===== src/rtl/control_sequencer_if.sv =====
// Control strobes, status and instruction inputs between the control sequencer and the datapath.
// master = sequencer side, slave = datapath side.
interface control_sequencer_if #(
  parameter int unsigned ALU_W = 12
) ();
  logic             run;
  logic [31:0]      ir;
  logic             PCout, MARin, IncPC, Zin, PCin, Zlowout, MDRRead, MDRin, MDRout, IRin;
  logic             Gra, Grb, Grc, Rin_in, Rout_in, BAout, Yin, Cout, RAMwrite;
  logic [ALU_W-1:0] ALUControl;
  logic             busy;
  logic             instr_done;
  logic             illegal;

  modport master (
    input  run, ir,
    output PCout, MARin, IncPC, Zin, PCin, Zlowout, MDRRead, MDRin, MDRout, IRin,
    output Gra, Grb, Grc, Rin_in, Rout_in, BAout, Yin, Cout, RAMwrite,
    output ALUControl, busy, instr_done, illegal
  );

  modport slave (
    output run, ir,
    input  PCout, MARin, IncPC, Zin, PCin, Zlowout, MDRRead, MDRin, MDRout, IRin,
    input  Gra, Grb, Grc, Rin_in, Rout_in, BAout, Yin, Cout, RAMwrite,
    input  ALUControl, busy, instr_done, illegal
  );
endinterface


===== src/rtl/control_sequencer.sv =====
// Multi-cycle fetch/execute control sequencer. Each step is held for a programmable number
// of cycles; memory steps get extra latency. Strobes are decoded from the registered state.
module control_sequencer #(
  parameter int unsigned STEP_HOLD = 1,
  parameter int unsigned MEM_LAT   = 1,
  parameter int unsigned ALU_W     = 12
) (
  input logic                 clk,
  input logic                 clr,
  control_sequencer_if.master cs
);

  typedef enum logic [3:0] {
    StIdle, StF0, StF1, StF2, StF3, StE3, StE4, StE5, StE6, StE7
  } state_e;

  localparam logic [4:0] OpLd   = 5'b00000;
  localparam logic [4:0] OpLdi  = 5'b00001;
  localparam logic [4:0] OpSt   = 5'b00010;
  localparam logic [4:0] OpAdd  = 5'b00011;
  localparam logic [4:0] OpSub  = 5'b00100;
  localparam logic [4:0] OpAnd  = 5'b01001;
  localparam logic [4:0] OpOr   = 5'b01010;
  localparam logic [4:0] OpAddi = 5'b01011;
  localparam logic [4:0] OpAndi = 5'b01100;
  localparam logic [4:0] OpOri  = 5'b01101;

  state_e     state_q, state_d;
  logic [4:0] cnt_q, cnt_d;
  logic [4:0] opcode_q, opcode_d;
  logic [4:0] hold_len;
  logic       last;
  logic       is_mem;
  logic [4:0] ir_op;
  logic       ir_legal;
  logic       unused_ir;

  assign ir_op     = cs.ir[31:27];
  assign unused_ir = ^cs.ir[26:0];

  always_comb begin
    ir_legal = 1'b0;
    case (ir_op)
      OpLd, OpLdi, OpSt, OpAdd, OpSub, OpAnd, OpOr, OpAddi, OpAndi, OpOri: ir_legal = 1'b1;
      default: ir_legal = 1'b0;
    endcase
  end

  // Memory steps: fetch read, ld data read, st RAM write.
  assign is_mem   = (state_q == StF2) ||
                    ((state_q == StE6) && (opcode_q == OpLd)) ||
                    ((state_q == StE7) && (opcode_q == OpSt));
  assign hold_len = is_mem ? 5'(STEP_HOLD + MEM_LAT) : 5'(STEP_HOLD);
  assign last     = (cnt_q == hold_len - 5'd1);

  always_comb begin
    logic boundary;
    state_d       = state_q;
    cnt_d         = cnt_q;
    opcode_d      = opcode_q;
    boundary      = 1'b0;
    cs.illegal    = 1'b0;
    if (state_q == StIdle) begin
      cnt_d = 5'd0;
      if (cs.run) state_d = StF0;
    end else if (!last) begin
      cnt_d = cnt_q + 5'd1;
    end else begin
      cnt_d = 5'd0;
      case (state_q)
        StF0: state_d = StF1;
        StF1: state_d = StF2;
        StF2: state_d = StF3;
        StF3: begin
          opcode_d = ir_op;
          if (ir_legal) begin
            state_d = StE3;
          end else begin
            cs.illegal = 1'b1;
            boundary   = 1'b1;
          end
        end
        StE3: state_d = StE4;
        StE4: state_d = StE5;
        StE5: begin
          if ((opcode_q == OpLd) || (opcode_q == OpSt)) state_d = StE6;
          else boundary = 1'b1;
        end
        StE6: state_d = StE7;
        StE7: boundary = 1'b1;
        default: state_d = StIdle;
      endcase
      if (boundary) state_d = cs.run ? StF0 : StIdle;
    end
    cs.instr_done = boundary;
  end

  always_ff @(posedge clk) begin
    if (clr) begin
      state_q  <= StIdle;
      cnt_q    <= 5'd0;
      opcode_q <= 5'd0;
    end else begin
      state_q  <= state_d;
      cnt_q    <= cnt_d;
      opcode_q <= opcode_d;
    end
  end

  logic       op_mem;   // ld/st: address computed as base + constant
  logic       op_imm;   // second operand from the C field
  logic [1:0] alu_idx;

  assign op_mem = (opcode_q == OpLd) || (opcode_q == OpSt);
  assign op_imm = op_mem || (opcode_q == OpLdi) || (opcode_q == OpAddi) ||
                  (opcode_q == OpAndi) || (opcode_q == OpOri);

  always_comb begin
    case (opcode_q)
      OpSub:         alu_idx = 2'd1;
      OpAnd, OpAndi: alu_idx = 2'd2;
      OpOr, OpOri:   alu_idx = 2'd3;
      default:       alu_idx = 2'd0;
    endcase
  end

  always_comb begin
    cs.PCout      = 1'b0;
    cs.MARin      = 1'b0;
    cs.IncPC      = 1'b0;
    cs.Zin        = 1'b0;
    cs.PCin       = 1'b0;
    cs.Zlowout    = 1'b0;
    cs.MDRRead    = 1'b0;
    cs.MDRin      = 1'b0;
    cs.MDRout     = 1'b0;
    cs.IRin       = 1'b0;
    cs.Gra        = 1'b0;
    cs.Grb        = 1'b0;
    cs.Grc        = 1'b0;
    cs.Rin_in     = 1'b0;
    cs.Rout_in    = 1'b0;
    cs.BAout      = 1'b0;
    cs.Yin        = 1'b0;
    cs.Cout       = 1'b0;
    cs.RAMwrite   = 1'b0;
    cs.ALUControl = '0;
    cs.busy       = (state_q != StIdle);
    case (state_q)
      StF0: begin
        cs.PCout = 1'b1;
        cs.MARin = 1'b1;
        cs.IncPC = 1'b1;
        cs.Zin   = 1'b1;
      end
      StF1: begin
        cs.Zlowout = 1'b1;
        cs.PCin    = 1'b1;
      end
      StF2: begin
        cs.MDRRead = 1'b1;
        cs.MDRin   = 1'b1;
      end
      StF3: begin
        cs.MDRout = 1'b1;
        cs.IRin   = 1'b1;
      end
      StE3: begin
        cs.Grb = 1'b1;
        cs.Yin = 1'b1;
        // ldi/ld/st use the base-address path so R0 reads as zero
        if ((opcode_q == OpLdi) || op_mem) cs.BAout = 1'b1;
        else cs.Rout_in = 1'b1;
      end
      StE4: begin
        cs.Zin                 = 1'b1;
        cs.ALUControl[alu_idx] = 1'b1;
        if (op_imm) begin
          cs.Cout = 1'b1;
        end else begin
          cs.Grc     = 1'b1;
          cs.Rout_in = 1'b1;
        end
      end
      StE5: begin
        cs.Zlowout = 1'b1;
        if (op_mem) begin
          cs.MARin = 1'b1;
        end else begin
          cs.Gra    = 1'b1;
          cs.Rin_in = 1'b1;
        end
      end
      StE6: begin
        cs.MDRin = 1'b1;
        if (opcode_q == OpLd) begin
          cs.MDRRead = 1'b1;
        end else begin
          cs.Gra     = 1'b1;
          cs.Rout_in = 1'b1;
        end
      end
      StE7: begin
        if (opcode_q == OpSt) begin
          cs.RAMwrite = 1'b1;
        end else begin
          cs.MDRout = 1'b1;
          cs.Gra    = 1'b1;
          cs.Rin_in = 1'b1;
        end
      end
      default: ;
    endcase
  end

endmodule

===== src/flat_wrapper.sv =====
// flat-port wrapper written by rule: the top's interface ports become plain ports
module control_sequencer_flat 
#(
  parameter int unsigned STEP_HOLD = 1,
  parameter int unsigned MEM_LAT   = 1,
  parameter int unsigned ALU_W     = 12
)
  (clk, clr, cs_run, cs_ir, cs_PCout, cs_MARin, cs_IncPC, cs_Zin, cs_PCin, cs_Zlowout, cs_MDRRead, cs_MDRin, cs_MDRout, cs_IRin, cs_Gra, cs_Grb, cs_Grc, cs_Rin_in, cs_Rout_in, cs_BAout, cs_Yin, cs_Cout, cs_RAMwrite, cs_ALUControl, cs_busy, cs_instr_done, cs_illegal);
  control_sequencer_if #(.ALU_W(ALU_W)) cs_i ();
  input logic clk;
  input logic clr;
  input wire logic [$bits(cs_i.run)-1:0] cs_run;
  input wire logic [$bits(cs_i.ir)-1:0] cs_ir;
  output wire logic [$bits(cs_i.PCout)-1:0] cs_PCout;
  output wire logic [$bits(cs_i.MARin)-1:0] cs_MARin;
  output wire logic [$bits(cs_i.IncPC)-1:0] cs_IncPC;
  output wire logic [$bits(cs_i.Zin)-1:0] cs_Zin;
  output wire logic [$bits(cs_i.PCin)-1:0] cs_PCin;
  output wire logic [$bits(cs_i.Zlowout)-1:0] cs_Zlowout;
  output wire logic [$bits(cs_i.MDRRead)-1:0] cs_MDRRead;
  output wire logic [$bits(cs_i.MDRin)-1:0] cs_MDRin;
  output wire logic [$bits(cs_i.MDRout)-1:0] cs_MDRout;
  output wire logic [$bits(cs_i.IRin)-1:0] cs_IRin;
  output wire logic [$bits(cs_i.Gra)-1:0] cs_Gra;
  output wire logic [$bits(cs_i.Grb)-1:0] cs_Grb;
  output wire logic [$bits(cs_i.Grc)-1:0] cs_Grc;
  output wire logic [$bits(cs_i.Rin_in)-1:0] cs_Rin_in;
  output wire logic [$bits(cs_i.Rout_in)-1:0] cs_Rout_in;
  output wire logic [$bits(cs_i.BAout)-1:0] cs_BAout;
  output wire logic [$bits(cs_i.Yin)-1:0] cs_Yin;
  output wire logic [$bits(cs_i.Cout)-1:0] cs_Cout;
  output wire logic [$bits(cs_i.RAMwrite)-1:0] cs_RAMwrite;
  output wire logic [$bits(cs_i.ALUControl)-1:0] cs_ALUControl;
  output wire logic [$bits(cs_i.busy)-1:0] cs_busy;
  output wire logic [$bits(cs_i.instr_done)-1:0] cs_instr_done;
  output wire logic [$bits(cs_i.illegal)-1:0] cs_illegal;
  assign cs_i.run = cs_run;
  assign cs_i.ir = cs_ir;
  assign cs_PCout = cs_i.PCout;
  assign cs_MARin = cs_i.MARin;
  assign cs_IncPC = cs_i.IncPC;
  assign cs_Zin = cs_i.Zin;
  assign cs_PCin = cs_i.PCin;
  assign cs_Zlowout = cs_i.Zlowout;
  assign cs_MDRRead = cs_i.MDRRead;
  assign cs_MDRin = cs_i.MDRin;
  assign cs_MDRout = cs_i.MDRout;
  assign cs_IRin = cs_i.IRin;
  assign cs_Gra = cs_i.Gra;
  assign cs_Grb = cs_i.Grb;
  assign cs_Grc = cs_i.Grc;
  assign cs_Rin_in = cs_i.Rin_in;
  assign cs_Rout_in = cs_i.Rout_in;
  assign cs_BAout = cs_i.BAout;
  assign cs_Yin = cs_i.Yin;
  assign cs_Cout = cs_i.Cout;
  assign cs_RAMwrite = cs_i.RAMwrite;
  assign cs_ALUControl = cs_i.ALUControl;
  assign cs_busy = cs_i.busy;
  assign cs_instr_done = cs_i.instr_done;
  assign cs_illegal = cs_i.illegal;
  control_sequencer #(.STEP_HOLD(STEP_HOLD), .MEM_LAT(MEM_LAT), .ALU_W(ALU_W)) u_core (.clk(clk), .clr(clr), .cs(cs_i));
endmodule

===== config.mk =====
export PLATFORM = asap7
export DESIGN_NAME = control_sequencer_flat
export DESIGN_NICKNAME = d
export VERILOG_FILES = /design/src/rtl/control_sequencer_if.sv /design/src/rtl/control_sequencer.sv /design/src/flat_wrapper.sv
export SDC_FILE = /design/constraint.sdc
export NUM_CORES = 1
export LEC_CHECK = 0
export BUFFER_PORTS_ARGS = -buffer_cell BUFx4_ASAP7_75t_R
export CAP_MARGIN = 20
export CORE_UTILIZATION = 48
export CORNER = TC
export CTS_CLUSTER_SIZE = 20
export DETAILED_ROUTE_END_ITERATION = 12
export PLACE_DENSITY_LB_ADDON = 0.1
export SYNTH_ARGS = -nofsm -noshare
export SYNTH_HDL_FRONTEND = slang
export SYNTH_SLANG_ARGS = --single-unit

===== constraint.sdc =====
# times in ps, capacitances in fF
create_clock -name clk -period 330 [get_ports clk]
set_input_delay 66 -clock clk [delete_from_list [all_inputs] [get_ports clk]]
set_output_delay 66 -clock clk [all_outputs]
set_load 2 [all_outputs]

# Word level (Yosys, flattened, before mapping)
# Memory sizes are Yosys's and may differ from the RTL's.
# Index checks and enable logic that the tools add are counted.
# word_totals
reg_bits,14
output_inout_bits,34
input_bits,35
mem_bits_ro,16
n_memories,1
# classes
magnitude_cmp,2
muxes,50
eq_ne,22
n_addsub,2
bitwise_logic,1
n_reduce_logical,22
# mem_list
memory,words,width,read_ports,rd_clocked_by_memory_dff,write_ports,line_no,source
(name not given),16,1,1,0,0,control_sequencer.sv:43,case (ir_op)
# ops
operator,n
one-hot mux 4 bit (9 select lines),1
two-way mux 1 bit,32
two-way mux 4 bit,7
"equality test 5 x 4 -> 1 bit, second input constant",5
"equality test 4 x 3 -> 1 bit, second input constant",4
OR reduction 2 bit,5
one-hot mux 1 bit (3 select lines),3
"equality test 4 x 2 -> 1 bit, second input constant",2
"equality test 4 bit, second input constant",2
"inequality test 4 x 1 -> 1 bit, second input constant",2
one-hot mux 1 bit (2 select lines),4
logical OR 1 bit,7
one-hot mux 2 bit (3 select lines),1
"adder 5 x 1 -> 5 bit, second input constant",1
"equality test 5 x 1 -> 1 bit, second input constant",1
"equality test 5 x 2 -> 1 bit, second input constant",1
"equality test 5 x 3 -> 1 bit, second input constant",1
equality test 5 bit,1
zero test 5 bit,1
"less-than comparator 2 x 5 -> 1 bit, second input constant",1
AND reduction 5 bit,1
"subtractor 5 x 1 -> 5 bit, second input constant",1
"equality test 4 x 1 -> 1 bit, second input constant",1
zero test 4 bit,1
11 further kinds,13

# Logic depth before layout (Yosys ltp)
# Gate-level depths: netlist of run 1.
# logic_depth
word_depth,12
depth_mapped,8

# Least setup slack after synthesis of run 1
# OpenSTA, ideal clock, no wires.
# synth_path
path_type,reg-to-output
from,reg u_core.opcode_q[4]
to,out cs_illegal
stages_incl_launch_ff,6
setup_slack_ps,22.9
arrival_time_ps,241.1
path_buffers,0
path_cell_list,DFFHQNx1 -> AND4x1 -> AND5x2 -> OR3x1 -> XNOR2x2 -> AND4x1
# synth_via
elab_chain_len,9
elab_cells_between_ends,11
classes_between,add/sub: 1; eq/ne: 2; mux: 3; reduce/logical: 5
# synth_rtl
element,line_no,source
from (decl),control_sequencer.sv:30,"logic [4:0] opcode_q, opcode_d;"
from (signal assigned),control_sequencer.sv:106,opcode_q <= opcode_d;
zero test 5 bit,control_sequencer.sv:51,((state_q == StE6) && (opcode_q == OpLd)) ||
logical AND 1 bit,control_sequencer.sv:51,
logical OR 1 bit,control_sequencer.sv:50,assign is_mem = (state_q == StF2) ||
logical OR 1 bit *,control_sequencer.sv:51,
two-way mux 2 bit *,control_sequencer.sv:53,assign hold_len = is_mem ? 5'(STEP_HOLD + MEM_LAT) : 5'(STEP_HOLD);
subtractor 5 x 1 -> 5 bit *,control_sequencer.sv:54,assign last = (cnt_q == hold_len - 5'd1);
equality test 5 bit *,control_sequencer.sv:54,
two-way mux 1 bit *,control_sequencer.sv:66,end else if (!last) begin
two-way mux 1 bit *,control_sequencer.sv:63,if (state_q == StIdle) begin
to (decl),flat_wrapper.sv:36,output wire logic [$bits(cs_i.illegal)-1:0] cs_illegal;
# Every way passes the cells marked *; elsewhere a longest branch is shown, timed or not.

# Worst setup path in the final report of run 1
# layout_path
from,reg u_core.state_q[1]
to,out cs_illegal
# layout_via
elab_chain_len,9
elab_cells_between_ends,15
classes_between,add/sub: 1; eq/ne: 5; mux: 4; reduce/logical: 5
# layout_rtl
element,line_no,source
from (decl),control_sequencer.sv:28,"state_e state_q, state_d;"
from (signal assigned),control_sequencer.sv:100,state_q <= StIdle;
from (signal assigned),control_sequencer.sv:104,state_q <= state_d;
equality test 4 bit,control_sequencer.sv:51,
logical AND 1 bit,control_sequencer.sv:51,
logical OR 1 bit,control_sequencer.sv:50,
logical OR 1 bit,control_sequencer.sv:51,
two-way mux 2 bit,control_sequencer.sv:53,
subtractor 5 x 1 -> 5 bit,control_sequencer.sv:54,
equality test 5 bit,control_sequencer.sv:54,
two-way mux 1 bit,control_sequencer.sv:66,
two-way mux 1 bit *,control_sequencer.sv:63,
# Marked as above.

==> flow_metrics.env, run 1 <==
export IMPL_status="finished, violations left"
export IMPL_violations="negative setup slack"
export IMPL_vias=1735
export IMPL_final_cell_mix="33 x BUFx3, 23 x BUFx4, 13 x AND3x1, 13 x NAND2x1, 12 x DFFHQNx1"
export IMPL_cts_buffers=3
export IMPL_grt_pass1_vias=1648
export IMPL_p_leak_nw=32.9
export IMPL_core_area_um2=36.9
export IMPL_fp_dieW_um=8.25
export IMPL_synth_cells=165
export IMPL_startpoint_type="register"
export IMPL_die_h_um=8.25
export IMPL_drc=0
export IMPL_final_cells=270
export IMPL_synthDistinctLibCells=32
export IMPL_cp_arrival_ps=300
export IMPL_cts_buffer_depth=2
export IMPL_p_per_area_nw_per_um2=13400
export IMPL_slew_viol_final=0
export IMPL_switching_share_pct=39.6
export IMPL_async_flop_share_pct=0
export IMPL_rsz0062_at_grt="yes"
export IMPL_hold_buffers=0
export IMPL_crit_chain="AND2x4, AND5x2, OR3x1, XNOR2x2, AND4x1, BUFx4f"
export IMPL_layout_drive_gt1_share_pct=55.8
export IMPL_grt_use_total_pct=7.77
export IMPL_netlist_area_um2=18.8
export IMPL_tightest_slew_ps=91.5
export IMPL_yosysTopAreaCellShare_pct=21.8
export IMPL_final_common_cell="BUFx3"
export IMPL_cts_root_buf="BUFx2"
export IMPL_n_antenna_cell=0
export IMPL_grt_pass1_wl_um=693
export IMPL_cts_tree="built"
export IMPL_total_power_mw=0.361
export IMPL_synth_seq_cells=14
export IMPL_pwr_share_comb_pct=70.6
export IMPL_routedWlPerCell_um=1.64
export IMPL_port_buffers=33
export IMPL_design_area_um2=27.0
export IMPL_hold_path_class="input pin to register"
export IMPL_ys_flop_type="DFFHQNx1"
export IMPL_globalplace_congestion=0.486
export IMPL_dp_hpwl_um=325
export IMPL_placed_area_um2=23.7
export IMPL_dp_cells=249
export IMPL_setup_ws_ps=-35.7
export IMPL_synth_area_leaders="DFFHQNx1 22%, AND3x1 7.9%, OA211x2 6.8%, NAND2x1 6.5%, BUFx2 6.2%"
export IMPL_cap_violations=0
export IMPL_pwr_share_seq_pct=20.6
export IMPL_clk_pin_slew_ps=28
export IMPL_internal_power_mw=0.218
export IMPL_fillers=213
export IMPL_post_route_period_util_pct=111
export IMPL_drt_first_pass_iters=3
export IMPL_syn_avg_cell_area_um2=0.114
export IMPL_crit_type="register to primary output"
export IMPL_yosysSeqAreaShare_pct=21.8
export IMPL_antenna_left=0
export IMPL_ir_drop_mv=3.54
export IMPL_grt_start_max_net_pins=14
export IMPL_start_util_pct=50.8
export IMPL_grt_overflow=0
export IMPL_fmax_mhz=2730
export IMPL_clk_latency_ps=44
export IMPL_htreeDepth=1
export IMPL_path_buf_inv=1
export IMPL_skew_ps=3.97
export IMPL_rows=22
export IMPL_min_period_ps=366
export IMPL_dieArea_um2=68.0
export IMPL_synth_warnings=1
export IMPL_cp_required_ps=264
export IMPL_via_per_inst=6.43
export IMPL_worst_setup_path_end_kind="primary output"
export IMPL_pwr_share_clk_pct=8.8
export IMPL_switchingPower_mw=0.143
export IMPL_clock_sinks=14
export IMPL_slew_headroom_pct=71.4
export IMPL_path_delay_family="simple AND/OR/NAND/NOR gates"
export IMPL_io_pins=69
export IMPL_nets=262
export IMPL_yosysTopAreaCell="DFFHQNx1"
export IMPL_hold_violations=0
export IMPL_syn_to_final_growth_pct=44.1
export IMPL_path_max_fanout=6
export IMPL_critPathSlowestCell="DFFHQNx2"
export IMPL_drt_total_wl_um=444
export IMPL_drt_initial_drc_count=18
export IMPL_dpl_worst_slack_ps=11.5
export IMPL_setup_viol=6
export IMPL_max_stage_delay_ps=80
[layer usage]
layer  GRT usage, %  wire (um)  vias up
M4             3.50         46       22
M7                0          0        -
M6                0          0        0
M5             1.55         12        0
M1                -          -      686
M2             14.9        148      924
M3             17.4        237      103
[area by class of cell]
class	count	area [um^2]	area share [%]
timing repair buffer	71	7.19	26.6
tie	8	0.350	1.30
tap	44	1.28	4.75
multi-input combinational	115	13.1	48.5
inverter	14	0.656	2.43
sequential	14	4.11	15.2
clock buffer	4	0.335	1.24
[what timing repair did]
action / 4_1_cts / 5_1_grt
pin swaps: 11 / 9
endpoints found under the setup margin: 15 / 16
resized for setup: 18 / 20
setup buffers: 10 / 7
gates cloned: 0 / 0
[flip-flops by register name (all words and copies together) (netlist names)]
register / cells
u_core.state_q: 4
u_core.cnt_q: 5
u_core.opcode_q: 5
[path summary, 6_finish.rpt]
kind,startpoint,to,slack (ps),cells past startpoint
max,u_core.state_q[1],cs_illegal,-36,6
min,clr,u_core.state_q[2],37,2
max reg2reg,u_core.state_q[1],u_core.state_q[1],12,7
min reg2reg,u_core.cnt_q[3],u_core.cnt_q[3],69,2
[cells by family after synthesis]
group | share of synthesized area (%)
buffers and inverters | 12.9
other | 0.233
AND/OR/NAND/NOR | 37.9
AO/OA/AOI/OAI | 21.2
XOR/XNOR | 5.99
flip-flops | 21.8
[power groups by stage]
stage,sequential (mW),clock (mW),combinational (mW)
after floorplan,0.0706,0,0.170
after global placement,0.0746,0,0.217
after detailed placement,0.0746,0,0.220
after CTS,0.0739,0.0321,0.236
after global routing,0.0749,0.0337,0.263
final,0.0745,0.0318,0.255
[stage by stage]
step	TNS (ps)	hold WS [ps]	util [%]
6_report	-124	37.2	73.2
4_1_cts	-137	36.8	69.6
5_1_grt	-181	35.8	73.2
3_3_place_gp	0	68.2	64.3
3_5_place_dp	0	68.5	64.3
2_1_floorplan	0	60.7	-
[synth_stat cells, drive strengths merged, types with 2 or more instances]
cell type / count
AO21: 6
AO32: 2
OR5: 2
XOR2: 3
DFFHQN: 14
NAND2: 14
XNOR2: 4
OAI21: 5
AO22: 3
AND4: 7
OR2: 7
AOI21: 3
AND2: 10
BUF: 21
AND5: 3
OA211: 11
NAND3: 2
INV: 14
NOR2: 5
AND3: 18
AO221: 2
OR3: 5
Power figures use the tool's default switching activity.
==> inputs of run 2 (changes only) <==
Settings changed: CORE_ASPECT_RATIO from default to 1.25.
==> flow_metrics.env, run 2 (same netlist as run 1, synthesis figures left out) <==
export IMPL_status="finished, violations left"
export IMPL_violations="negative setup slack"
export IMPL_reg2reg_depth=9
export IMPL_start_util_pct=49.9
export IMPL_nets=270
export IMPL_tightest_slew_ps=89.3
export IMPL_drt_initial_drc_count=14
export IMPL_via_per_inst=6.13
export IMPL_fmax_mhz=2780
export IMPL_m4_length_um=40
export IMPL_drc=0
export IMPL_clk_latency_ps=43
export IMPL_crit_reg2reg_capture="u_core.state_q[1]"
export IMPL_n_antenna_cell=0
export IMPL_grt_pass1_vias=1726
export IMPL_startpoint_type="register"
export IMPL_routedLengthm2_um=139
export IMPL_cp_common_cell="AO21x1"
export IMPL_cp_required_ps=264
export IMPL_skew_ps=3.43
export IMPL_crit_type="register to primary output"
export IMPL_fin_util_pct=76.1
export IMPL_grt_use_total_pct=7.83
export IMPL_max_stage_delay_ps=70
export IMPL_drt_total_wl_um=437
export IMPL_cts_tree="built"
export IMPL_whs_path_depth=2
export IMPL_cap_violations=0
export IMPL_dpl_worst_slack_ps=11.3
export IMPL_p_per_area_nw_per_um2=13100
export IMPL_cts_root_buf="BUFx2"
export IMPL_cts_buffer_depth=2
export IMPL_grt_pass1_wl_um=710
export IMPL_hold_violations=0
export IMPL_crit_start="u_core.state_q[1]"
export IMPL_rsz0062_at_grt="yes"
export IMPL_die_h_um=8.99
export IMPL_critPathCapture="cs_Gra"
export IMPL_core_area_um2=37.5
export IMPL_io_pins=69
export IMPL_setup_viol=11
export IMPL_globalplace_congestion=0.502
export IMPL_placed_area_um2=24.1
export IMPL_grt_start_max_net_pins=14
export IMPL_setup_ws_ps=-29.8
export IMPL_layout_drive_gt1_share_pct=57.7
export IMPL_route_m3_wl_um=237
export IMPL_final_common_cell="BUFx3"
export IMPL_htreeDepth=1
export IMPL_syn_to_final_growth_pct=52.4
export IMPL_hold_path_class="input pin to register"
export IMPL_ir_drop_mv=5.50
export IMPL_p_leak_nw=36.6
export IMPL_clock_sinks=14
export IMPL_drt_first_pass_iters=3
export IMPL_dieArea_um2=68.2
export IMPL_slew_viol_final=0
export IMPL_routedWlPerCell_um=1.54
export IMPL_cp_arrival_ps=294
export IMPL_top_regs="u_core.cnt_q (5), u_core.opcode_q (5), u_core.state_q (4)"
export IMPL_critPathSlowestCell="DFFHQNx1"
export IMPL_clk_pin_slew_ps=25
export IMPL_antenna_left=0
export IMPL_final_cell_mix="36 x BUFx3, 18 x BUFx4, 16 x BUFx6f"
export IMPL_slew_headroom_pct=72.1
export IMPL_r2r_slack_ps=15
export IMPL_worst_setup_path_end_kind="primary output"
export IMPL_vias=1741
export IMPL_fillers=188
export IMPL_cts_buffers=3
export IMPL_fp_dieW_um=7.59
export IMPL_path_max_fanout=5
export IMPL_crit_chain="BUFx3, INVx3, AND3x4, AO21x1, AO32x1, AND2x2, AO21x1, BUFx4f"
export IMPL_dp_hpwl_um=336
export IMPL_min_period_ps=360
export IMPL_design_area_um2=28.6
export IMPL_routed_top_layer="M5"
export IMPL_rows=25
export IMPL_port_buffers=33
export IMPL_r2r_start="u_core.state_q[1]"
export IMPL_post_route_period_util_pct=109
export IMPL_grt_overflow=0
run 2: per-stage QoR:
step	total power [mW]	std cells	TNS [ps]	hold WS, ps
6_report	0.375	284	-165	40.4
5_1_grt	0.388	284	-257	38.4
4_1_cts	0.356	278	-141	39.2
3_5_place_dp	0.301	257	0	68.7
3_3_place_gp	0.298	257	0	68.6
2_1_floorplan	0.241	172	0	60.7
run 2: power by group:
group          internal, mW  switching (mW)  total [mW]
sequential           0.0633         0.00787      0.0711
clock                0.0149          0.0165      0.0314
combinational         0.152           0.121       0.273
total                 0.230           0.145       0.375
run 2: how the worst min path moves through the flow:
stage	slack, ps	to	from
2_1_floorplan	61	u_core.state_q[2]	clr
3_3_place_gp	69	u_core.cnt_q[2]	u_core.cnt_q[2]
3_5_place_dp	69	u_core.cnt_q[3]	u_core.cnt_q[3]
4_1_cts	39	u_core.state_q[2]	clr
5_1_grt	38	u_core.state_q[2]	clr
6_report	40	u_core.state_q[2]	clr
run 2: layout make-up:
type / instances / area [um^2] / area share, %
tap: 50 / 1.46 / 5.10
tie: 8 / 0.350 / 1.22
inverter: 14 / 0.700 / 2.45
sequential: 14 / 4.08 / 14.3
timing repair buffer: 79 / 8.37 / 29.3
multi-input combinational: 115 / 13.3 / 46.5
clock buffer: 4 / 0.335 / 1.17
run 2: worst max-delay path: cells and delay by family, from the launching register on:
| family | cells | cell delay [ps] |
|---|---|---|
| compound gates | 3 | 75 |
| flops | 1 | 70 |
| buf+inv | 3 | 56 |
| simple gates | 2 | 49 |
run 2: per-layer routing:
| metal | track usage, % | up-vias |
|---|---|---|
| M1 | - | 702 |
| M2 | 14.3 | 905 |
| M3 | 18.1 | 112 |
| M4 | 2.00 | 22 |
| M5 | 3.12 | 0 |
| M6 | 0 | 0 |
| M7 | 0 | - |
run 2: timing repair:
action | CTS | global route
resized for setup | 36 | 19
hold buffers | 0 | 0
setup endpoints to repair | 11 | 17
gates cloned | 0 | 0
setup buffers | 17 | 6
pin swaps | 16 | 17
